This design was run with a modified .lib file in place of the original IHP SG13G2 PDK's. Gate delays, capacitances and power were changed (see the excerpt below), so these are not the results of the original IHP SG13G2. The PDK's .lef, .gds and wire RC files are unchanged.

File: config.mk
export PLATFORM = ihp-sg13g2
export DESIGN_NAME = data_mem_lsu
export DESIGN_NICKNAME = d
export VERILOG_FILES = /design/src/rtl/data_mem_lsu.sv
export SDC_FILE = /design/constraint.sdc
export NUM_CORES = 1
export LEC_CHECK = 0
export BUFFER_PORTS_ARGS = -buffer_cell sg13g2_buf_4
export CAP_MARGIN = 20
export CORE_UTILIZATION = 40
export CTS_CLUSTER_SIZE = 8
export DETAILED_ROUTE_END_ITERATION = 6
export LIB_FILES = /design/modified/sg13g2_stdcell_typ_1p20V_25C.lib
export PLACE_DENSITY = 0.77
export SLEW_MARGIN = 20
export SYNTH_ARGS = -nofsm -noshare
export SYNTH_HDL_FRONTEND = slang
export SYNTH_SLANG_ARGS = --single-unit
File: constraint.sdc
create_clock -name clk -period 5.65 [get_ports clk]
set_input_delay 0.8475 -clock clk [delete_from_list [all_inputs] [get_ports clk]]
set_output_delay 0.8475 -clock clk [all_outputs]
set_load 0.05 [all_outputs]
File: src/rtl/data_mem_lsu.sv
// data_mem_lsu: load/store unit bridging the memory stage to a word-addressed data memory.
// One request in flight; lane-aligned byte enables, sign/zero-extended loads, misalign/illegal/timeout faults.
`default_nettype none

module data_mem_lsu #(
   parameter int N       = 32,
   parameter int ADDR_W  = 32,
   parameter int TIMEOUT = 16
) (
   input  logic              clk,
   input  logic              rst_n,
   input  logic              req_valid,
   output logic              req_ready,
   input  logic [6:0]        opcode,
   input  logic [2:0]        funct3,
   input  logic [ADDR_W-1:0] addr,
   input  logic [N-1:0]      wdata,
   output logic              rsp_valid,
   input  logic              rsp_ready,
   output logic [N-1:0]      rdata,
   output logic [1:0]        rsp_fault,
   output logic              mem_req,
   output logic              mem_we,
   output logic [ADDR_W-1:0] mem_addr,
   output logic [N/8-1:0]    mem_be,
   output logic [N-1:0]      mem_wdata,
   input  logic [N-1:0]      mem_rdata,
   input  logic              mem_ack
);

   localparam int NB      = N / 8;
   localparam int OFF_W   = $clog2(NB);
   localparam int CNT_W   = (TIMEOUT > 0) ? $clog2(TIMEOUT + 1) : 1;
   localparam int TO_LAST = (TIMEOUT > 0) ? TIMEOUT - 1 : 0;

   localparam logic [6:0] OP_LOAD  = 7'b0000011;
   localparam logic [6:0] OP_STORE = 7'b0100011;

   localparam logic [1:0] FLT_OK    = 2'b00;
   localparam logic [1:0] FLT_ALIGN = 2'b01;
   localparam logic [1:0] FLT_TMO   = 2'b10;
   localparam logic [1:0] FLT_ILL   = 2'b11;

   typedef enum logic [1:0] {
      IDLE  = 2'd0,
      ISSUE = 2'd1,
      RESP  = 2'd2
   } state_t;

   state_t state, state_nx;

   logic              is_load, is_store, legal, misal;
   logic [1:0]        size;
   logic [OFF_W-1:0]  off;
   logic [7:0]        be8;
   logic [63:0]       dmask64;
   logic [NB-1:0]     be_nx;
   logic [N-1:0]      wdata_nx;

   logic              ld_q;
   logic [2:0]        f3_q;
   logic [OFF_W-1:0]  off_q;
   logic [CNT_W-1:0]  cnt;
   logic [N-1:0]      rd_shift;
   logic [63:0]       rd64, ext64;
   logic [N-1:0]      ld_data;
   logic              timeout_hit;

   assign size = funct3[1:0];
   assign off  = addr[OFF_W-1:0];

   // Request decode: legality by opcode/funct3, then natural alignment by size.
   always_comb begin
      is_load  = (opcode == OP_LOAD);
      is_store = (opcode == OP_STORE);
      legal    = 1'b0;
      if (is_load) begin
         case (funct3)
            3'b000, 3'b001, 3'b010, 3'b100, 3'b101: legal = 1'b1;
            3'b011, 3'b110:                         legal = (N == 64);
            default:                                legal = 1'b0;
         endcase
      end else if (is_store) begin
         case (funct3)
            3'b000, 3'b001, 3'b010: legal = 1'b1;
            3'b011:                 legal = (N == 64);
            default:                legal = 1'b0;
         endcase
      end
      case (size)
         2'd1:    misal = addr[0];
         2'd2:    misal = |addr[1:0];
         2'd3:    misal = |addr[2:0];
         default: misal = 1'b0;
      endcase
   end

   always_comb begin
      case (size)
         2'd0:    begin be8 = 8'h01; dmask64 = 64'h0000_0000_0000_00FF; end
         2'd1:    begin be8 = 8'h03; dmask64 = 64'h0000_0000_0000_FFFF; end
         2'd2:    begin be8 = 8'h0F; dmask64 = 64'h0000_0000_FFFF_FFFF; end
         default: begin be8 = 8'hFF; dmask64 = 64'hFFFF_FFFF_FFFF_FFFF; end
      endcase
   end

   assign be_nx    = be8[NB-1:0] << off;
   assign wdata_nx = (wdata & dmask64[N-1:0]) << {off, 3'b000};

   // Load return path: bring the addressed lane down to bit 0, then extend.
   assign rd_shift = mem_rdata >> {off_q, 3'b000};
   assign rd64     = 64'(rd_shift);

   always_comb begin
      case (f3_q[1:0])
         2'd0:    ext64 = {{56{~f3_q[2] & rd64[7]}},  rd64[7:0]};
         2'd1:    ext64 = {{48{~f3_q[2] & rd64[15]}}, rd64[15:0]};
         2'd2:    ext64 = {{32{~f3_q[2] & rd64[31]}}, rd64[31:0]};
         default: ext64 = rd64;
      endcase
   end

   assign ld_data     = ext64[N-1:0];
   assign timeout_hit = (TIMEOUT != 0) && (cnt == CNT_W'(TO_LAST)) && !mem_ack;

   assign req_ready = (state == IDLE);
   assign rsp_valid = (state == RESP);
   assign mem_req   = (state == ISSUE);

   always_ff @(posedge clk or negedge rst_n) begin
      if (!rst_n) state <= IDLE;
      else        state <= state_nx;
   end

   always_comb begin
      state_nx = state;
      case (state)
         IDLE:    if (req_valid) state_nx = (!legal || misal) ? RESP : ISSUE;
         ISSUE:   if (mem_ack || timeout_hit) state_nx = RESP;
         RESP:    if (rsp_ready) state_nx = IDLE;
         default: state_nx = IDLE;
      endcase
   end

   always_ff @(posedge clk or negedge rst_n) begin
      if (!rst_n) begin
         ld_q      <= 1'b0;
         f3_q      <= 3'b000;
         off_q     <= '0;
         cnt       <= '0;
         mem_we    <= 1'b0;
         mem_addr  <= '0;
         mem_be    <= '0;
         mem_wdata <= '0;
         rdata     <= '0;
         rsp_fault <= FLT_OK;
      end else begin
         case (state)
            IDLE: begin
               if (req_valid) begin
                  ld_q  <= is_load;
                  f3_q  <= funct3;
                  off_q <= off;
                  cnt   <= '0;
                  rdata <= '0;
                  if (!legal) begin
                     rsp_fault <= FLT_ILL;
                  end else if (misal) begin
                     rsp_fault <= FLT_ALIGN;
                  end else begin
                     rsp_fault <= FLT_OK;
                     mem_addr  <= {addr[ADDR_W-1:OFF_W], {OFF_W{1'b0}}};
                     mem_we    <= is_store;
                     mem_be    <= be_nx;
                     mem_wdata <= is_store ? wdata_nx : '0;
                  end
               end
            end
            ISSUE: begin
               if (mem_ack) begin
                  rdata     <= ld_q ? ld_data : '0;
                  rsp_fault <= FLT_OK;
                  mem_we    <= 1'b0;
               end else begin
                  cnt <= cnt + CNT_W'(1);
                  if (timeout_hit) begin
                     rdata     <= '0;
                     rsp_fault <= FLT_TMO;
                     mem_we    <= 1'b0;
                  end
               end
            end
            RESP: begin
               if (rsp_ready) cnt <= '0;
            end
            default: ;
         endcase
      end
   end

endmodule

`default_nettype wire

File: ihp-sg13g2_excerpts/config.mk
# Excerpt of ihp-sg13g2/config.mk
# The design's config.mk overrides what is set with ?=.
export DONT_USE_CELLS += \
sg13g2_lgcp_1 \
sg13g2_sighold \
sg13g2_slgcp_1 \
sg13g2_dfrbp_2
export CORE_MARGIN ?= 17.5
export PLACE_DENSITY ?= 0.65
export MIN_ROUTING_LAYER    ?= Metal2
export MAX_ROUTING_LAYER    ?= Metal5
File: ihp-sg13g2_excerpts/tech.lef
# Excerpt of ihp-sg13g2/lef/sg13g2_tech.lef
LAYER Metal1
  TYPE ROUTING ;
  DIRECTION HORIZONTAL ;
  PITCH 0.42 ;
  WIDTH 0.16 ;
END Metal1
LAYER Metal2
  TYPE ROUTING ;
  DIRECTION VERTICAL ;
  PITCH 0.48 ;
  WIDTH 0.20 ;
END Metal2
LAYER Metal3
  TYPE ROUTING ;
  DIRECTION HORIZONTAL ;
  PITCH 0.42 ;
  WIDTH 0.20 ;
END Metal3
LAYER Metal4
  TYPE ROUTING ;
  DIRECTION VERTICAL ;
  PITCH 0.48 ;
  WIDTH 0.20 ;
END Metal4
LAYER Metal5
  TYPE ROUTING ;
  DIRECTION HORIZONTAL ;
  PITCH 0.42 ;
  WIDTH 0.20 ;
END Metal5
# Excerpt of ihp-sg13g2/lef/sg13g2_stdcell.lef
SITE CoreSite
  CLASS CORE ;
  SIZE 0.48 BY 3.78 ;
END CoreSite
File: ihp-sg13g2_excerpts/setRC.tcl
# Excerpt of ihp-sg13g2/setRC.tcl
# Resistance in kohm and capacitance in pF, per um of wire. Final timing uses extracted values instead.
set_layer_rc -layer Metal2 -resistance 2.53519E-03 -capacitance 1.69121E-04
set_layer_rc -layer Metal3 -resistance 1.54329E-03 -capacitance 1.82832E-04
set_layer_rc -layer Metal4 -resistance 6.31424E-04 -capacitance 1.66454E-04
set_layer_rc -layer Metal5 -resistance 6.84051E-04 -capacitance 8.57431E-05
set_wire_rc -signal -resistance 2.07259E-03 -capacitance 1.73072E-04
set_wire_rc -clock -resistance 2.48603E-03 -capacitance 1.44812E-04
File: ihp-sg13g2_excerpts/modified/cells.lib
/* modified .lib: these are not the original PDK's values */
/* Excerpt of the modified library that the flow read. Cells: for some kinds of gate, the type with
   the most instances after synthesis (run 1). Some cells of the worst setup path after synthesis
   (run 1) are included. Delay tables are given for some arcs of that path, cut to the rows and
   columns near its slews and loads. Where several tables fit an arc's edges, the slowest sets its
   delay; tables that set no delay on this path are left out. The other tables are samples, cut to
   their first index points. Everything else is left out. */
/* /design/modified/sg13g2_stdcell_typ_1p20V_25C.lib (modified) */
library (sg13g2_stdcell_typ_1p20V_25C) {
  delay_model : table_lookup;
  capacitive_load_unit (1,pf);
  leakage_power_unit : "1pW";
  time_unit : "1ns";
  voltage_unit : "1V";
  nom_voltage : 1.2;
  power_lut_template (POWER_7x7ds1) {
    variable_1 : input_transition_time;
    variable_2 : total_output_net_capacitance;
  }
  lu_table_template (TIMING_DELAY_7x7ds1) {
    variable_1 : input_net_transition;
    variable_2 : total_output_net_capacitance;
  }
  power_lut_template (passive_POWER_7x1ds1) {
    variable_1 : input_transition_time;
  }
  cell (sg13g2_a22oi_1) {
    area : 10.8486;
    cell_leakage_power : 172.193;
    pin (Y) {
      direction : "output";
      function : "!((A1*A2)+(B1*B2))";
      timing () {
        related_pin : "A1";
        timing_sense : negative_unate;
        timing_type : combinational;
        cell_rise (TIMING_DELAY_7x7ds1) {
          index_1 ("0.0186, 0.0966");
          index_2 ("0.001, 0.0234, 0.039");
          values ( \
            "0.0600236, 0.205961, 0.306073", \
            "0.0910511, 0.24293, 0.343456" \
          );
        }
      }
    }
    pin (A1) {
      direction : "input";
      capacitance : 0.00344501;
    }
    pin (A2) {
      direction : "input";
      capacitance : 0.00343622;
    }
    pin (B1) {
      direction : "input";
      capacitance : 0.00337204;
    }
    pin (B2) {
      direction : "input";
      capacitance : 0.00334708;
    }
  }
  cell (sg13g2_and4_1) {
    area : 14.5152;
    cell_leakage_power : 179.253;
    pin (X) {
      direction : "output";
      function : "(A*B*C*D)";
      timing () {
        related_pin : "D";
        timing_sense : positive_unate;
        timing_type : combinational;
        cell_rise (TIMING_DELAY_7x7ds1) {
          index_1 ("0.0186, 0.0966");
          index_2 ("0.001, 0.0234, 0.039");
          values ( \
            "0.226264, 0.360474, 0.434228", \
            "0.271543, 0.406374, 0.479922" \
          );
        }
      }
    }
    pin (A) {
      direction : "input";
      capacitance : 0.00265414;
    }
    pin (B) {
      direction : "input";
      capacitance : 0.00279528;
    }
    pin (C) {
      direction : "input";
      capacitance : 0.00279013;
    }
    pin (D) {
      direction : "input";
      capacitance : 0.00279905;
    }
  }
  cell (sg13g2_buf_1) {
    area : 7.2576;
    cell_leakage_power : 82.7377;
    pin (X) {
      direction : "output";
      function : "A";
    }
    pin (A) {
      direction : "input";
      capacitance : 0.00316875;
    }
  }
  cell (sg13g2_buf_8) {
    area : 23.5872;
    pin (X) {
      direction : "output";
      function : "A";
      timing () {
        related_pin : "A";
        timing_sense : positive_unate;
        timing_type : combinational;
        cell_fall (TIMING_DELAY_7x7ds1) {
          index_1 ("0.0186, 0.0966");
          index_2 ("0.001, 0.1872");
          values ( \
            "0.121669, 0.248167", \
            "0.193382, 0.322215" \
          );
        }
      }
    }
    pin (A) {
      direction : "input";
      capacitance : 0.0119921;
    }
  }
  cell (sg13g2_dfrbpq_1) {
    area : 48.9888;
    cell_leakage_power : 699.407;
    pin (Q) {
      direction : "output";
      function : "IQ";
      timing () {
        related_pin : "CLK";
        timing_sense : non_unate;
        timing_type : rising_edge;
        cell_rise (TIMING_DELAY_7x7ds1) {
          index_1 ("0.0186, 0.0966, 0.174");
          index_2 ("0.001, 0.0234, 0.039");
          values ( \
            "0.182885, 0.259221, 0.3099", \
            "0.226843, 0.303851, 0.354667", \
            "0.256876, 0.333742, 0.384545" \
          );
        }
      }
    }
    pin (CLK) {
      direction : "input";
      capacitance : 0.00318513;
      internal_power () {
        rise_power (passive_POWER_7x1ds1) {
          index_1 ("0.0186, 0.0966, 0.174");
          values ( \
            "0.010384, 0.0100209, 0.0100457" \
          );
        }
      }
    }
    pin (D) {
      direction : "input";
      capacitance : 0.00163256;
    }
    pin (RESET_B) {
      direction : "input";
      capacitance : 0.00584966;
    }
    ff (IQ,IQN) {
      clear : "RESET_B'";
      clocked_on : "CLK";
      next_state : "D";
    }
  }
  cell (sg13g2_inv_1) {
    area : 5.4432;
    cell_leakage_power : 44.7323;
    pin (Y) {
      direction : "output";
      function : "!(A)";
      timing () {
        related_pin : "A";
        timing_sense : negative_unate;
        timing_type : combinational;
        cell_rise (TIMING_DELAY_7x7ds1) {
          index_1 ("0.0186, 0.0966");
          index_2 ("0.001, 0.0234, 0.039");
          values ( \
            "0.0292019, 0.120554, 0.181955", \
            "0.0565634, 0.180878, 0.244726" \
          );
        }
      }
    }
    pin (A) {
      direction : "input";
      capacitance : 0.00306817;
    }
  }
  cell (sg13g2_mux2_1) {
    area : 18.144;
    cell_leakage_power : 310.387;
    pin (X) {
      direction : "output";
      function : "(!S*A0)+(S*A1)";
      timing () {
        related_pin : "S";
        timing_sense : negative_unate;
        timing_type : combinational;
        when : "(A0 * !A1)";
        cell_rise (TIMING_DELAY_7x7ds1) {
          index_1 ("0.0186, 0.0966");
          index_2 ("0.001, 0.0234, 0.039");
          values ( \
            "0.137519, 0.219917, 0.2719", \
            "0.177147, 0.259669, 0.311668" \
          );
        }
      }
      internal_power () {
        related_pin : "S";
        rise_power (POWER_7x7ds1) {
          index_1 ("0.0186, 0.0966, 0.174");
          index_2 ("0.001, 0.0234, 0.039");
          values ( \
            "0.00680758, 0.00709303, 0.00711365", \
            "0.00673907, 0.00701005, 0.00705385", \
            "0.00671567, 0.00693355, 0.00697975" \
          );
        }
      }
    }
    pin (A0) {
      direction : "input";
      capacitance : 0.00316983;
    }
    pin (A1) {
      direction : "input";
      capacitance : 0.00328846;
    }
    pin (S) {
      direction : "input";
      capacitance : 0.00575735;
    }
  }
  cell (sg13g2_nand2_1) {
    area : 7.2576;
    cell_leakage_power : 60.1217;
    pin (Y) {
      direction : "output";
      function : "!(A*B)";
    }
    pin (A) {
      direction : "input";
      capacitance : 0.00346312;
    }
    pin (B) {
      direction : "input";
      capacitance : 0.00357374;
    }
  }
  cell (sg13g2_nand3_1) {
    area : 9.072;
    pin (Y) {
      direction : "output";
      function : "!(A*B*C)";
      timing () {
        related_pin : "B";
        timing_sense : negative_unate;
        timing_type : combinational;
        cell_fall (TIMING_DELAY_7x7ds1) {
          index_1 ("0.0966, 0.174, 0.3294");
          index_2 ("0.001, 0.0234");
          values ( \
            "0.130053, 0.365827", \
            "0.158157, 0.417562", \
            "0.196049, 0.505984" \
          );
        }
      }
    }
    pin (A) {
      direction : "input";
      capacitance : 0.00345572;
    }
    pin (B) {
      direction : "input";
      capacitance : 0.00361139;
    }
    pin (C) {
      direction : "input";
      capacitance : 0.003575;
    }
  }
  cell (sg13g2_nor2_1) {
    area : 7.2576;
    cell_leakage_power : 87.0697;
    pin (Y) {
      direction : "output";
      function : "!(A+B)";
      timing () {
        related_pin : "A";
        timing_sense : negative_unate;
        timing_type : combinational;
        cell_rise (TIMING_DELAY_7x7ds1) {
          index_1 ("0.0186, 0.0966");
          index_2 ("0.001, 0.0234, 0.039");
          values ( \
            "0.0448843, 0.185021, 0.281085", \
            "0.0702033, 0.218323, 0.314709" \
          );
        }
      }
    }
    pin (A) {
      direction : "input";
      capacitance : 0.00419614;
    }
    pin (B) {
      direction : "input";
      capacitance : 0.0040283;
    }
  }
  cell (sg13g2_o21ai_1) {
    area : 9.072;
    cell_leakage_power : 139.304;
    pin (Y) {
      direction : "output";
      function : "!((A1+A2)*B1)";
      timing () {
        related_pin : "A1";
        timing_sense : negative_unate;
        timing_type : combinational;
        cell_rise (TIMING_DELAY_7x7ds1) {
          index_1 ("0.0186, 0.0966");
          index_2 ("0.001, 0.0234");
          values ( \
            "0.0848887, 0.284006", \
            "0.121092, 0.325161" \
          );
        }
      }
      internal_power () {
        related_pin : "B1";
        rise_power (POWER_7x7ds1) {
          index_1 ("0.0186, 0.0966, 0.174");
          index_2 ("0.001, 0.0234, 0.039");
          values ( \
            "0.0009839, 0.00128227, 0.00127784", \
            "0.000894797, 0.00114514, 0.00116778", \
            "0.000980941, 0.0010611, 0.00114032" \
          );
        }
      }
    }
    pin (A1) {
      direction : "input";
      capacitance : 0.00424815;
    }
    pin (A2) {
      direction : "input";
      capacitance : 0.00420916;
    }
    pin (B1) {
      direction : "input";
      capacitance : 0.00404413;
    }
  }
  cell (sg13g2_or2_1) {
    area : 9.072;
    cell_leakage_power : 89.6181;
    pin (X) {
      direction : "output";
      function : "(A+B)";
      timing () {
        related_pin : "A";
        timing_sense : positive_unate;
        timing_type : combinational;
        cell_rise (TIMING_DELAY_7x7ds1) {
          index_1 ("0.0186, 0.0966");
          index_2 ("0.001, 0.0234");
          values ( \
            "0.071022, 0.15415", \
            "0.117848, 0.201635" \
          );
        }
      }
    }
    pin (A) {
      direction : "input";
      capacitance : 0.00269094;
    }
    pin (B) {
      direction : "input";
      capacitance : 0.00250386;
    }
  }
  cell (sg13g2_tielo) {
    area : 7.2576;
    cell_leakage_power : 85.0366;
    pin (L_LO) {
      direction : "output";
      function : "0";
    }
  }
  cell (sg13g2_xnor2_1) {
    area : 14.5152;
    cell_leakage_power : 243.459;
    pin (Y) {
      direction : "output";
      function : "!(A^B)";
      timing () {
        related_pin : "A";
        timing_sense : non_unate;
        timing_type : combinational;
        cell_rise (TIMING_DELAY_7x7ds1) {
          index_1 ("0.0186, 0.0966");
          index_2 ("0.001, 0.0234");
          values ( \
            "0.0930173, 0.31877", \
            "0.140114, 0.373777" \
          );
        }
      }
    }
    pin (A) {
      direction : "input";
      capacitance : 0.00742076;
    }
    pin (B) {
      direction : "input";
      capacitance : 0.00671657;
    }
  }
}
(results with the modified .lib)
* Yosys cells after proc, flatten, opt, wreduce, memory -nomap -nowiden *
Cells that the tools add are included.

cells by class
  add/subtract/negate cells = 1
  equal/unequal tests = 21
  shift-type cells = 3
  mux-type cells = 35
  bitwise logic cells = 5
  reduce and logical (&&, ||, !) cells = 21

operator list
  operator                                                                number
  32-bit case mux with 3 select lines                                     2
  32-bit 2-to-1 mux                                                       5
  32-bit case mux with 2 select lines                                     1
  32-bit AND                                                              1
  32-bit by 5-bit left shift with 32-bit output                           1
  32-bit by 5-bit >> shifter with 32-bit output                           1
  2-bit 2-to-1 mux                                                        8
  5-bit 2-to-1 mux                                                        3
  5-bit case mux with 3 select lines                                      1
  4-bit case mux with 3 select lines                                      1
  1-bit 2-to-1 mux                                                        10
  2-bit equality test (second input constant)                             4
  4-bit AND reduction                                                     2
  7-bit by 2-bit equality test with 1-bit output (second input constant)  1
  7-bit by 6-bit equality test with 1-bit output (second input constant)  1
  2-bit by 1-bit equality test with 1-bit output (second input constant)  3
  3-bit equality test (second input constant)                             2
  2-bit logical NOT                                                       3
  2-bit by 1-bit != test with 1-bit output (second input constant)        3
  2-bit != test (second input constant)                                   3
  2-bit case mux with 3 select lines                                      1
  3-bit AND reduction                                                     2
  3-bit OR reduction                                                      2
  5-bit by 1-bit adder with 5-bit output (second input constant)          1
  other kinds (20)                                                        24

word-level totals
  register bits = 114
  input bits = 111
  word-level logic and storage cells = 97

* Longest topological paths before layout *
Gate-level depths: netlist (run 1).

  depth in word-level cells = 10
  gate-level depth with buffers = 8
  gate-level depth less buffers = 6

* Least setup slack after synthesis (run 1) *
No wires, ideal clock.

  path kind = input -> register
  start point = input funct3[1]
  end point = register mem_addr[9]
  library setup time = 0.145 ns
  data arrival time = 2.504 ns
  data required time = 5.505 ns
  setup slack = 3.001 ns
  stages = 8
  path buffers = 4
  path through = buf_4 o21ai_1 and4_1 nand3_1 buf_4 buf_16 buf_8 mux2_1

on the way
  cells in the longest elaborated chain, start to end = 6
  elaborated cells between the ends (all ways) = 17
  classes of those cells = eq/ne: 7; mux: 5; bitwise: 1; reduce/logical: 4

RTL lines
  what                                                                          RTL line  source
  from (decl)                                                                   15        input logic [2:0] funct3,
  3-bit by 1-bit equality test with 1-bit output, or another cell as far along  78, 84
  3-bit OR reduction                                                            84        case (funct3)
  1-bit 2-to-1 mux                                                              84
  1-bit 2-to-1 mux                                                              83        end else if (is_store) begin
  1-bit 2-to-1 mux                                                              77        if (is_load) begin
  4-bit AND reduction (no line) (*)                                             n/a
  to (signal assigned)                                                          172       mem_addr <= {addr[ADDR_W-1:OFF_W], {OFF_W{1'b0}}};
  to (decl)                                                                     24        output logic [ADDR_W-1:0] mem_addr,

Every way passes the cells marked *; elsewhere a longest branch is shown, timed or not.
A chain may end at the register's enable or synchronous reset.

* Worst setup path after layout (run 1) *
  start point = input funct3[1]
  end point = register mem_addr[27]

The elaborated chain is that of the path after synthesis.

* The excerpt's cells in the synthesized netlist (run 1) *
cells by type
  library cell      number  area of all instances (µm²)
  dfrbpq_1          114     5,584.7
  o21ai_1           84      762.0
  nand2_1           83      602.4
  mux2_1            62      1,124.9
  a22oi_1           51      553.3
  nor2_1            24      174.2
  inv_1             22      119.8
  buf_1             16      116.1
  nand3_1           14      127.0
  buf_8             3       70.8
  and4_1            3       43.5
  or2_1             2       18.1
  xnor2_1           1       14.5
  tielo             1       7.3
  other types (17)  89      1,039.7
  total             569     10,358.3

* Slew, load and delay along the worst setup path after synthesis (run 1) *
No wires, ideal clock.

start of the path
  path kind = input -> register
  arrival at the input port = 0.8475 ns

arc by arc
  library cell  timing arc  edge in and out  input transition (ns)  fanout  load (pF)  arc delay (ns)
  buf_4         A to X      fall to fall     0.0000                 8       0.0290     0.1406
  o21ai_1       A1 to Y     fall to rise     0.0699                 1       0.0029     0.1255
  and4_1        D to X      rise to rise     0.0877                 4       0.0143     0.3465
  nand3_1       B to Y      rise to fall     0.1356                 1       0.0050     0.1880
  buf_4         A to X      fall to fall     0.1366                 5       0.0406     0.2720
  buf_16        A to X      fall to fall     0.0939                 10      0.1010     0.2258
  buf_8         A to X      fall to fall     0.0710                 10      0.0397     0.1964
  mux2_1        S to X      fall to rise     0.0616                 1       0.0016     0.1616

end of the path
  data arrival time = 2.5041 ns
  data required time = 5.5048 ns
  setup slack = 3.0007 ns

(results with the modified .lib)
==> metrics.csv, run 1 <==
stage,metric,value,unit
grt,GRT Overall Usage,0.0906,
layout,Final nets,967,
layout,fin util,0.589,
synthesis,register bit total from synthesis,114,
timing,fmax,347,MHz
floorplan,TAP cells,0,
timing,worst slew pin tran,611,ps
floorplan,die area,38400,µm²
pwr,register share of total power,0.455,
floorplan,Site Rows,42,
grt,grt Metal2 use,0.219,
grt,grt Metal4 use,0.00324,
grt,Metal3 usage,0.148,
layout,"commonest cells after routing, fill and taps aside","214 x buf_4, 114 x dfrbpq_1, 84 x o21ai_1",
timing,hold_ws,192,ps
cts,CTS H-Tree Depth,5,
layout,share of cells above drive strength 1,0.311,
cts,Worst-path clk slew,50,ps
flow_run,max-cap check violation count,0,
detailed_routing,iteration-0 DRC count of the detailed router,238,
detailed_routing,vias post-DR,5145,
min_path,HP Class,in -> reg,
layout,area growth from synthesis to layout,44.7,%
layout,ANT cells,0,
pwr,pwr dens,155,nW/µm²
timing,max-slew headroom at the worst pin,0.756,
critical_path,"critical path, cell by cell","buf_4, buf_1, nand2_1, and4_1, nand3_1, buf_1, buf_1, buf_1, mux2_1",
layout,"commonest non-fill, non-tap cell in the layout",buf_4,
detailed_routing,DRT Wirelength,26.3,mm
timing,fin crit period,2890,ps
cts,clock latency at the later pin of the worst-skew pair,930,ps
critical_path,"Largest stage delay, worst path",450,ps
synthesis,post-synthesis area per instance,18.2,µm²
pwr,worst vdd ir,3.02,mV
detailed_routing,antenna-violating nets left,0,
detailed_routing,First-pass DRT Iterations,5,
critical_path,critical path launch point type,primary input,
cts,hold-fix buffer count after cts,0,
grt,gr busiest metal,Metal2,
floorplan,I/O pins,217,
timing,count of pins over their slew limit,0,
critical_path,Crit Path Max Fanout,8,
grt,remaining global-route overflow,0,
outcome,outcome,"finished, violations left",
grt,first-pass GRT wire length,39.4,mm
timing,unrepaired setup endpoints after global routing,false,
synthesis,"Seq/Total Area, Yosys",0.539,
grt,vias in the first global route,5462,
cts,Max Buffers Root-to-Sink,3,
place,Setup WS pre-CTS,1830,ps
cts,clock sink count,114,
cts,CTS buffer count,49,
synthesis,Cells after Synth,569,
place,DP HPWL,21.3,mm
place,Inst Count DP,805,
timing,Final Setup Violations,0,
timing,max-fanout violation count,1,
critical_path,Worst Path Required,6440,ps
synthesis,Post-Syn Area,10400,µm²
floorplan,initial core utilization,0.407,
pwr,Clk network pwr share,0.451,
detailed_routing,Remaining DRCs,0,
floorplan,chip width,196,µm
layout,fin cells,868,
timing,setup TNS,0,ps
timing,final hold violations,0,
timing,Final Cycle Share,0.511,
place,Routability Congestion,0.611,
grt,largest net degree at the start of global routing,17,
floorplan,Die Span Y,196,µm
pwr,Int Pwr,1.78,mW
detailed_routing,drt via density,5.93,
cts,postcts setup bufs,0,
critical_path,Critical Path AT,3680,ps
detailed_routing,drt wl/cell,30.3,µm
floorplan,Std-Cell Core Area,25500,µm²
outcome,violated checks,max-fanout violations,
pwr,combinational power share,0.094,
pwr,Sw Pwr,0.554,mW
cts,CTS tree,built,
place,port buffer count,214,
timing,Setup WS post-layout,2760,ps
pwr,static leakage,1050,nW
timing,Final Skew,10.2,ps
critical_path,kind of critical path,in -> reg,
critical_path,Crit-path slowest cell,buf_1,
cts,clk root buf,buf_8,
critical_path,CP endpoint kind,flip-flop,
cts,CTS resizes,0,
critical_path,"most used cell, CP",buf_1,
synthesis,synth unique cells,31,
pwr,Sw Share,0.238,
synthesis,Synth Warn #,1,
grt,initial antenna violation count,0,
==> layer usage <==
layer / vias to the layer above / wire [µm]
Metal4: 0 / 667
Metal1: 2666 / -
Metal5: - / 0
Metal3: 123 / 12100
Metal2: 2356 / 13500
==> Yosys cell counts <==
cell type / instances / area, µm²
a21o_1: 5 / 63.5
a21oi_1: 20 / 181
a22oi_1: 51 / 553
and2_1: 3 / 27.2
and3_1: 2 / 25.4
and4_1: 3 / 43.5
buf_1: 16 / 116
buf_16: 3 / 136
buf_2: 13 / 118
buf_4: 8 / 116
buf_8: 3 / 70.8
dfrbpq_1: 114 / 5580
inv_1: 22 / 120
inv_2: 1 / 7.26
mux2_1: 62 / 1120
mux4_1: 1 / 38.1
nand2_1: 83 / 602
nand2b_1: 2 / 18.1
nand2b_2: 1 / 14.5
nand3_1: 14 / 127
nand3b_1: 1 / 12.7
nand4_1: 2 / 21.8
nor2_1: 24 / 174
nor2_2: 1 / 10.9
nor2b_1: 21 / 191
nor3_1: 4 / 36.3
nor4_2: 1 / 21.8
o21ai_1: 84 / 762
or2_1: 2 / 18.1
tielo: 1 / 7.26
xnor2_1: 1 / 14.5
==> area by class of cell <==
class | instances | area [µm²]
Multi-Input combinational cell | 388 | 4080
Inverter | 23 | 127
Tie cell | 2 | 14.5
Fill cell | 1298 | 10500
Clock buffer | 63 | 1610
Sequential cell | 114 | 5580
Timing Repair Buffer | 278 | 3580
==> final timing paths <==
kind	from	endpoint	slack (ps)	cells past startpoint
worst min-delay path	addr[9]	mem_addr[9]	190	2
min in group asynchronous	rst_n	rdata[21]	260	1
worst max-delay path	funct3[1]	mem_addr[27]	2760	9
worst min register to register	mem_be[3]	mem_be[3]	380	1
worst max register to register	cnt[0]	rdata[29]	2770	8
max in group asynchronous	rst_n	mem_addr[2]	3680	4
==> power groups by stage <==
stage | combinational, mW | sequential, mW | clock (mW)
5_1_grt | 0.234 | 1.06 | 1.11
2_1_floorplan | 0.105 | 1.09 | 0
3_3_place_gp | 0.214 | 1.08 | 0
4_1_cts | 0.218 | 1.06 | 1.06
6_report | 0.219 | 1.06 | 1.05
3_5_place_dp | 0.216 | 1.08 | 0
==> stage by stage <==
stage / power, mW / area [µm²]
after floorplan: 1.20 / 10400
after global placement: 1.29 / 13400
after detailed placement: 1.29 / 13400
after CTS: 2.34 / 15000
after global routing: 2.40 / 15000
final: 2.33 / 15000
==> logic make-up (layout without fill, tap and decap cells) <==
logic type,Yosys count,after routing,share of synthesized area
xor gates and xnor gates,1,1,0.00140
DFF,114,114,0.539
buffers and inverters,66,364,0.0660
and+or+nand+nor,164,164,0.130
muxes,63,63,0.112
AOI/OAI and AO/OA,160,160,0.151
other,1,2,0.000701
==> sequential cells by signal (all words and copies together), names as in the netlist <==
name and count:
ld_q 1, off_q 2, f3_q 3, mem_we 1, cnt 5, mem_wdata 32, mem_be 4, state 2
mem_addr 30, rdata 32, rsp_fault 2
==> worst max-delay path: cells and delay by family <==
family / cells / cell delay, ps
mux: 1 / 210
simple gates: 3 / 970
buf+inv: 5 / 1640
(Power assumes the default switching activity.)
==> inputs of run 2 (changes only) <==
- ABC_AREA: unset -> 1
- PLACE_DENSITY: 0.77 -> 0.78
- clock period: 5.65 -> 2.5 ns (I/O delays scaled with it)
(results with the modified .lib)
==> run 2 against run 1 <==
The run ends with max-fanout violations, negative setup slack unresolved. Hold slack got worse by 160 ps. Final cell count increased by 46%. Area after synthesis increased by 13%. Via count increased by 34%. Count of clock-buffer cells in the layout unchanged. Clock power increased by 130%. Setup slack got worse by 2800 ps. Sequential share of layout area decreased by 6.8 points. Non-clock buffer count increased by 137. Largest cell class is now non-clock buffers.
==> metrics.csv, run 2 <==
stage,metric,value,unit,change
detailed_routing,Metal4 Routed Length,1.28,mm,+92%
place,DP HPWL,24.0,mm,+13%
critical_path,critical path launch point type,primary input,,
synthesis,"Seq/Total Area, Yosys",0.479,,-0.0604
detailed_routing,drt via density,5.47,,-7.8%
cts,Max Buffers Root-to-Sink,3,,unchanged
timing,unrepaired setup endpoints after global routing,true,,
detailed_routing,DRT Wirelength,33.2,mm,+26%
critical_path,family with the most delay on the worst path,buffers and inverters,,
timing,max-fanout violation count,1,,unchanged
layout,ANT cells,0,,unchanged
synthesis,Synth area leader,dfrbpq_1,,
pwr,Sw Pwr,1.40,mW,+150%
critical_path,Worst Path Required,3290,ps,-3150 ps
synthesis,synth unique cells,28,,-9.7%
synthesis,register bit total from synthesis,114,,unchanged
outcome,violated checks,"max-fanout violations, negative setup slack",,
pwr,Int Pwr,4.08,mW,+130%
timing,fin crit period,2520,ps,
timing,final hold violations,0,,unchanged
layout,area growth from synthesis to layout,57.2,%,
detailed_routing,vias post-DR,6904,,+34%
synthesis,primary flip-flop cell chosen by synthesis mapping,dfrbpq_1,,
grt,GRT Overall Usage,0.104,,+0.0135
critical_path,"Largest stage delay, worst path",770,ps,+320 ps
grt,largest net degree at the start of global routing,17,,unchanged
timing,Final Skew,22.7,ps,+12.5 ps
detailed_routing,drt wl/cell,26.3,µm,-13%
pwr,Clk network pwr share,0.437,,-0.014
layout,fillers,1348,,+3.9%
floorplan,initial core utilization,0.412,,+0.00461
cts,CTS buffer count,49,,unchanged
cts,clk root buf,buf_8,,
pwr,combinational power share,0.124,,+0.030
pwr,register share of total power,0.438,,-0.017
floorplan,Die Span Y,206,µm,+5.0%
grt,remaining global-route overflow,0,,unchanged
floorplan,Std-Cell Core Area,28300,µm²,+11%
floorplan,I/O pins,217,,unchanged
synthesis,Cells after Synth,829,,+46%
layout,share of cells above drive strength 1,0.254,,-0.0569
grt,vias in the first global route,6870,,+26%
synthesis,Post-Syn Area,11700,µm²,+13%
detailed_routing,Remaining DRCs,0,,unchanged
detailed_routing,iteration-0 DRC count of the detailed router,426,,+79%
detailed_routing,First-pass DRT Iterations,5,,unchanged
synthesis,post-synthesis area per instance,14.1,µm²,-23%
place,Routability Congestion,0.566,,-7.3%
timing,worst slew pin tran,534,ps,-76.7 ps
layout,"commonest non-fill, non-tap cell in the layout",buf_4,,
detailed_routing,Metal3 WL,13.7,mm,+13%
cts,clock sink count,114,,unchanged
layout,Final nets,1362,,+41%
timing,hold_ws,35.7,ps,-156 ps
critical_path,CP endpoint kind,flip-flop,,
timing,max-slew headroom at the worst pin,0.787,,+0.0306
layout,fin util,0.647,,+0.0581
timing,Final Setup Violations,1,,+1
pwr,worst vdd ir,5.33,mV,+77%
grt,initial antenna violation count,0,,unchanged
synthesis,Synth top cells by count,"159 x a21oi_1, 148 x inv_1, 123 x nor2_1, 114 x dfrbpq_1, 102 x nor2b_1",,
place,port buffer count,214,,unchanged
floorplan,Site Rows,44,,+4.8%
critical_path,Crit Path Max Fanout,8,,unchanged
floorplan,chip width,206,µm,+5.0%
synthesis,share of the synthesized area in the top cell type,0.479,,-0.0604
layout,"commonest cells after routing, fill and taps aside","217 x buf_4, 159 x a21oi_1, 148 x inv_1",,
layout,Largest regs,"mem_wdata x32, rdata x32, mem_addr x30",,
detailed_routing,antenna-violating nets left,0,,unchanged
critical_path,"critical path, cell by cell","dlygate4sd3_1, buf_4, inv_1, buf_2, a21oi_1, nor3_1, nor2_1, dlygate4sd3_1, a21oi_1",,
min_path,HP Class,in -> reg,,
pwr,pwr dens,299,nW/µm²,+92%
cts,CTS tree,built,,
grt,first-pass GRT wire length,49.6,mm,+26%
synthesis,most frequent cell after synthesis,a21oi_1,,
timing,fmax,397,MHz,
critical_path,WP buf/inv,5,,unchanged
timing,Final Cycle Share,1.01,,
pwr,Sw Share,0.255,,+0.0175
synthesis,dominant cells by area after synthesis,"dfrbpq_1 48%, a21oi_1 12%, nor2b_1 7.9%",,
timing,Setup WS post-layout,-16.1,ps,-2780 ps
floorplan,TAP cells,0,,unchanged
floorplan,die area,42300,µm²,+10%
pwr,static leakage,1030,nW,-1.6%
cts,Worst-path clk slew,50,ps,about the same
flow_run,max-cap check violation count,0,,unchanged
critical_path,Critical Path AT,3310,ps,-370 ps
cts,clock latency at the later pin of the worst-skew pair,940,ps,about the same
synthesis,Synth Warn #,1,,unchanged
critical_path,Crit-path slowest cell,dlygate4sd3_1,,
outcome,outcome,"finished, violations left",,
timing,count of pins over their slew limit,0,,unchanged
timing,setup TNS,-16.1,ps,-16.1 ps
detailed_routing,wl on Metal2,18.2,mm,+34%
critical_path,kind of critical path,in -> reg,,
cts,CTS H-Tree Depth,5,,unchanged
run 2: worst paths after layout:
check | startpoint | end | slack, ps | depth (start not counted)
setup / recovery | addr[0] | mem_wdata[30] | -20 | 9
max in group asynchronous | rst_n | mem_wdata[14] | 790 | 4
hold / removal | mem_rdata[11] | rdata[3] | 40 | 7
hold reg to reg | mem_wdata[26] | mem_wdata[26] | 360 | 2
min in group asynchronous | rst_n | rdata[26] | 680 | 2
setup reg to reg | state[0] | mem_wdata[20] | 140 | 9
run 2: layout make-up:
class / count / area [µm²] / area share
clock buffer: 63 / 1610 / 0.0875
timing repair buffer: 415 / 5720 / 0.312
inverter: 153 / 849 / 0.0463
sequential: 114 / 5580 / 0.304
tie: 2 / 14.5 / 0.000791
multi-input combinational: 516 / 4570 / 0.249
run 2: timing repair:
item	CTS	global route
setup buffers	0	1
endpoints found under the hold margin	92	1
gates resized for setup	0	27
hold buffers	94	1
endpoints found under the setup margin	0	37
run 2: worst register-to-register path, delay by kind of cell, from the launching register on:
kind | cells | stage delay (ps)
DFF | 1 | 270
and+or+nand+nor | 3 | 690
buffers and inverters | 5 | 1060
AOI/OAI and AO/OA | 1 | 160
run 2: power groups by stage:
stage / Combinational (mW) / Sequential [mW] / Clock, mW
3_5_place_dp: 0.582 / 2.44 / 0
3_3_place_gp: 0.569 / 2.44 / 0
6_report: 0.682 / 2.40 / 2.40
4_1_cts: 0.662 / 2.40 / 2.42
2_1_floorplan: 0.293 / 2.48 / 0
5_1_grt: 0.744 / 2.41 / 2.52
run 2: per-stage QoR:
step | cells | worst slack, ps | total power, mW | instance area [µm²]
2_1_floorplan | 830 | 265 | 2.77 | 11700
3_3_place_gp | 1104 | 99.4 | 3.01 | 15000
3_5_place_dp | 1104 | 14.1 | 3.02 | 15000
4_1_cts | 1261 | 4.57 | 5.48 | 18200
5_1_grt | 1263 | -129 | 5.67 | 18300
6_report | 1263 | -16.1 | 5.49 | 18300
run 2: logic make-up (layout without fill, tap and decap cells):
family | Yosys count | after routing | share of synthesized area
DFF | 114 | 114 | 0.479
xor gates and xnor gates | 1 | 1 | 0.00124
buffers and inverters | 198 | 631 | 0.130
AOI/OAI and AO/OA | 209 | 209 | 0.171
other | 1 | 2 | 0.000622
and+or+nand+nor | 306 | 306 | 0.219
run 2: routing by layer:
layer / vias up / track usage / part of all wire
Metal5: - / 0 / 0
Metal4: 0 / 0.00315 / 0.039
Metal3: 206 / 0.154 / 0.41
Metal2: 3131 / 0.272 / 0.55
Metal1: 3567 / - / -
==> inputs of run 3 (changes only) <==
- PLACE_DENSITY: 0.78 -> 0.76
- clock period: 2.5 -> 3.1 ns (I/O delays scaled with it)
(results with the modified .lib)
==> run 3 against run 2 <==
The flow finishes with violations (max-fanout violations). Register-to-register slack better by 230 ps. Hold slack improved by 4.0 ps. Count of clock-buffer cells in the layout is the same. Total power down 20%. Clock power fell by 20%. Core utilization is 3.0 points lower. Sequential power down 19%. Critical endpoint is now mem_addr[15].
==> metrics.csv, run 3 (synthesis gave the netlist of run 2 again) <==
stage,metric,value,unit,change
place,DP HPWL,24.0,mm,about the same
floorplan,TAP cells,0,,unchanged
outcome,violated checks,max-fanout violations,,
grt,remaining global-route overflow,0,,unchanged
place,Routability Congestion,0.559,,-1.2%
floorplan,Std-Cell Core Area,28300,µm²,unchanged
critical_path,kind of critical path,in -> reg,,
grt,largest net degree at the start of global routing,17,,unchanged
timing,fmax,364,MHz,
layout,Largest regs,"mem_wdata x32, rdata x32, mem_addr x30",,
min_path,HP Class,in -> reg,,
cts,CTS tree,built,,
critical_path,CP endpoint kind,flip-flop,,
timing,Final Setup Violations,0,,-1
layout,fin util,0.617,,-0.0301
cts,clk root buf,buf_8,,
place,Inst Count DP,1103,,-0.091%
critical_path,Worst Path Required,3890,ps,+600 ps
cts,CTS buffer count,49,,unchanged
timing,unrepaired setup endpoints after global routing,false,,
layout,register area,5580,µm²,unchanged
cts,Worst-path clk slew,50,ps,about the same
detailed_routing,DRT Wirelength,31.1,mm,-6.3%
layout,area growth from synthesis to layout,49.9,%,
cts,clock latency at the later pin of the worst-skew pair,940,ps,about the same
grt,GRT Overall Usage,0.0990,,-0.00510
detailed_routing,vias post-DR,6609,,-4.3%
cts,clock sink count,114,,unchanged
timing,count of pins over their slew limit,0,,unchanged
timing,max-slew headroom at the worst pin,0.796,,+0.00873
floorplan,Site Rows,44,,unchanged
timing,worst slew pin tran,513,ps,-21.9 ps
place,Setup WS pre-CTS,273,ps,+259 ps
layout,Final nets,1326,,-2.6%
critical_path,Crit Path Max Fanout,8,,unchanged
critical_path,critical path launch point type,primary input,,
layout,area of the multi-input gates,4560,µm²,-0.24%
place,port buffer count,214,,unchanged
floorplan,die area,42300,µm²,unchanged
grt,vias in the first global route,6760,,-1.6%
timing,fin crit period,2750,ps,
layout,"commonest non-fill, non-tap cell in the layout",buf_4,,
cts,CTS H-Tree Depth,5,,unchanged
cts,Max Buffers Root-to-Sink,3,,unchanged
floorplan,initial core utilization,0.412,,unchanged
detailed_routing,iteration-0 DRC count of the detailed router,375,,-12%
layout,"commonest cells after routing, fill and taps aside","214 x buf_4, 159 x a21oi_1, 148 x inv_1",,
layout,fin cells,1227,,-2.9%
grt,initial antenna violation count,0,,unchanged
outcome,outcome,"finished, violations left",,
detailed_routing,First-pass DRT Iterations,4,,-1
layout,share of cells above drive strength 1,0.236,,-0.0186
timing,Final Cycle Share,0.887,,
flow_run,max-cap check violation count,0,,unchanged
timing,max-fanout violation count,1,,unchanged
critical_path,Critical Path AT,3540,ps,+230 ps
timing,Setup WS post-layout,350,ps,+366 ps
floorplan,I/O pins,217,,unchanged
layout,ANT cells,0,,unchanged
pwr,static leakage,1080,nW,+4.0%
floorplan,chip width,206,µm,unchanged
detailed_routing,antenna-violating nets left,0,,unchanged
detailed_routing,drt wl/cell,25.3,µm,-3.6%
layout,fillers,1449,,+7.5%
detailed_routing,Remaining DRCs,0,,unchanged
pwr,pwr dens,251,nW/µm²,-16%
grt,first-pass GRT wire length,47.5,mm,-4.2%
timing,setup TNS,0,ps,+16.1 ps
timing,final hold violations,0,,unchanged
pwr,worst vdd ir,4.50,mV,-16%
floorplan,Die Span Y,206,µm,unchanged
detailed_routing,drt via density,5.39,,-1.5%
timing,Final Skew,11.2,ps,-11.4 ps
-- run 3: changes by cell type in the layout (fill, tap and decap cells not counted), sizes merged --
| cell | before | now |
|---|---|---|
| dlygate4sd3 | 95 | 61 |
| buf | 383 | 381 |
-- run 3: repair_timing --
| action | CTS | global route |
|---|---|---|
| endpoints found under the setup margin | 0 | 0 |
| endpoints found under the hold margin | 63 | 0 |
| setup buffers | 0 | 0 |
| gates resized for setup | 0 | 0 |
| hold buffers | 61 | 0 |
-- run 3: cell type report --
| type | count | area share |
|---|---|---|
| Sequential cell | 114 | 0.319 |
| Clock buffer | 63 | 0.0918 |
| Timing Repair Buffer | 379 | 0.279 |
| Inverter | 153 | 0.0486 |
| Tie cell | 2 | 0.000830 |
| Multi-Input combinational cell | 516 | 0.261 |
-- run 3: path summary, 6_finish.rpt --
kind / from / endpoint / slack [ps] / cells past startpoint
min in group asynchronous: rst_n / mem_wdata[28] / 680 / 2
max in group asynchronous: rst_n / mem_addr[13] / 1170 / 4
setup / recovery: req_valid / mem_addr[15] / 350 / 11
setup reg to reg: state[0] / mem_addr[15] / 370 / 10
hold reg to reg: mem_wdata[26] / mem_wdata[26] / 350 / 2
hold / removal: mem_rdata[3] / rdata[3] / 40 / 7
-- run 3: worst max-delay path, cell delays in order --
cell	delay (ps)
dlygate4sd3_1	730
buf_4	260
inv_2	100
nor2_1	170
inv_1	200
nor3_2	370
buf_1	490
buf_1	470
nor2b_1	120
a21oi_1	100
inv_1	80
-- run 3: metal layers --
layer	track usage	wire, µm
Metal2	0.251	16600
Metal3	0.155	13500
Metal4	0	973
Metal5	0	0
-- run 3: where the power goes --
| group | internal [mW] | total [mW] | switching [mW] |
|---|---|---|---|
| Clock | 1.19 | 1.93 | 0.744 |
| Combinational | 0.174 | 0.513 | 0.339 |
| Sequential | 1.91 | 1.94 | 0.0278 |
-- run 3: metrics by stage --
stage          power (mW)  hold slack (ps)  instance area (µm²)
2_1_floorplan        2.24              351                11700
3_3_place_gp         2.43              333                14900
3_5_place_dp         2.43              341                14900
4_1_cts              4.40             1.07                17500
5_1_grt              4.55             16.4                17500
6_report             4.38             39.7                17500
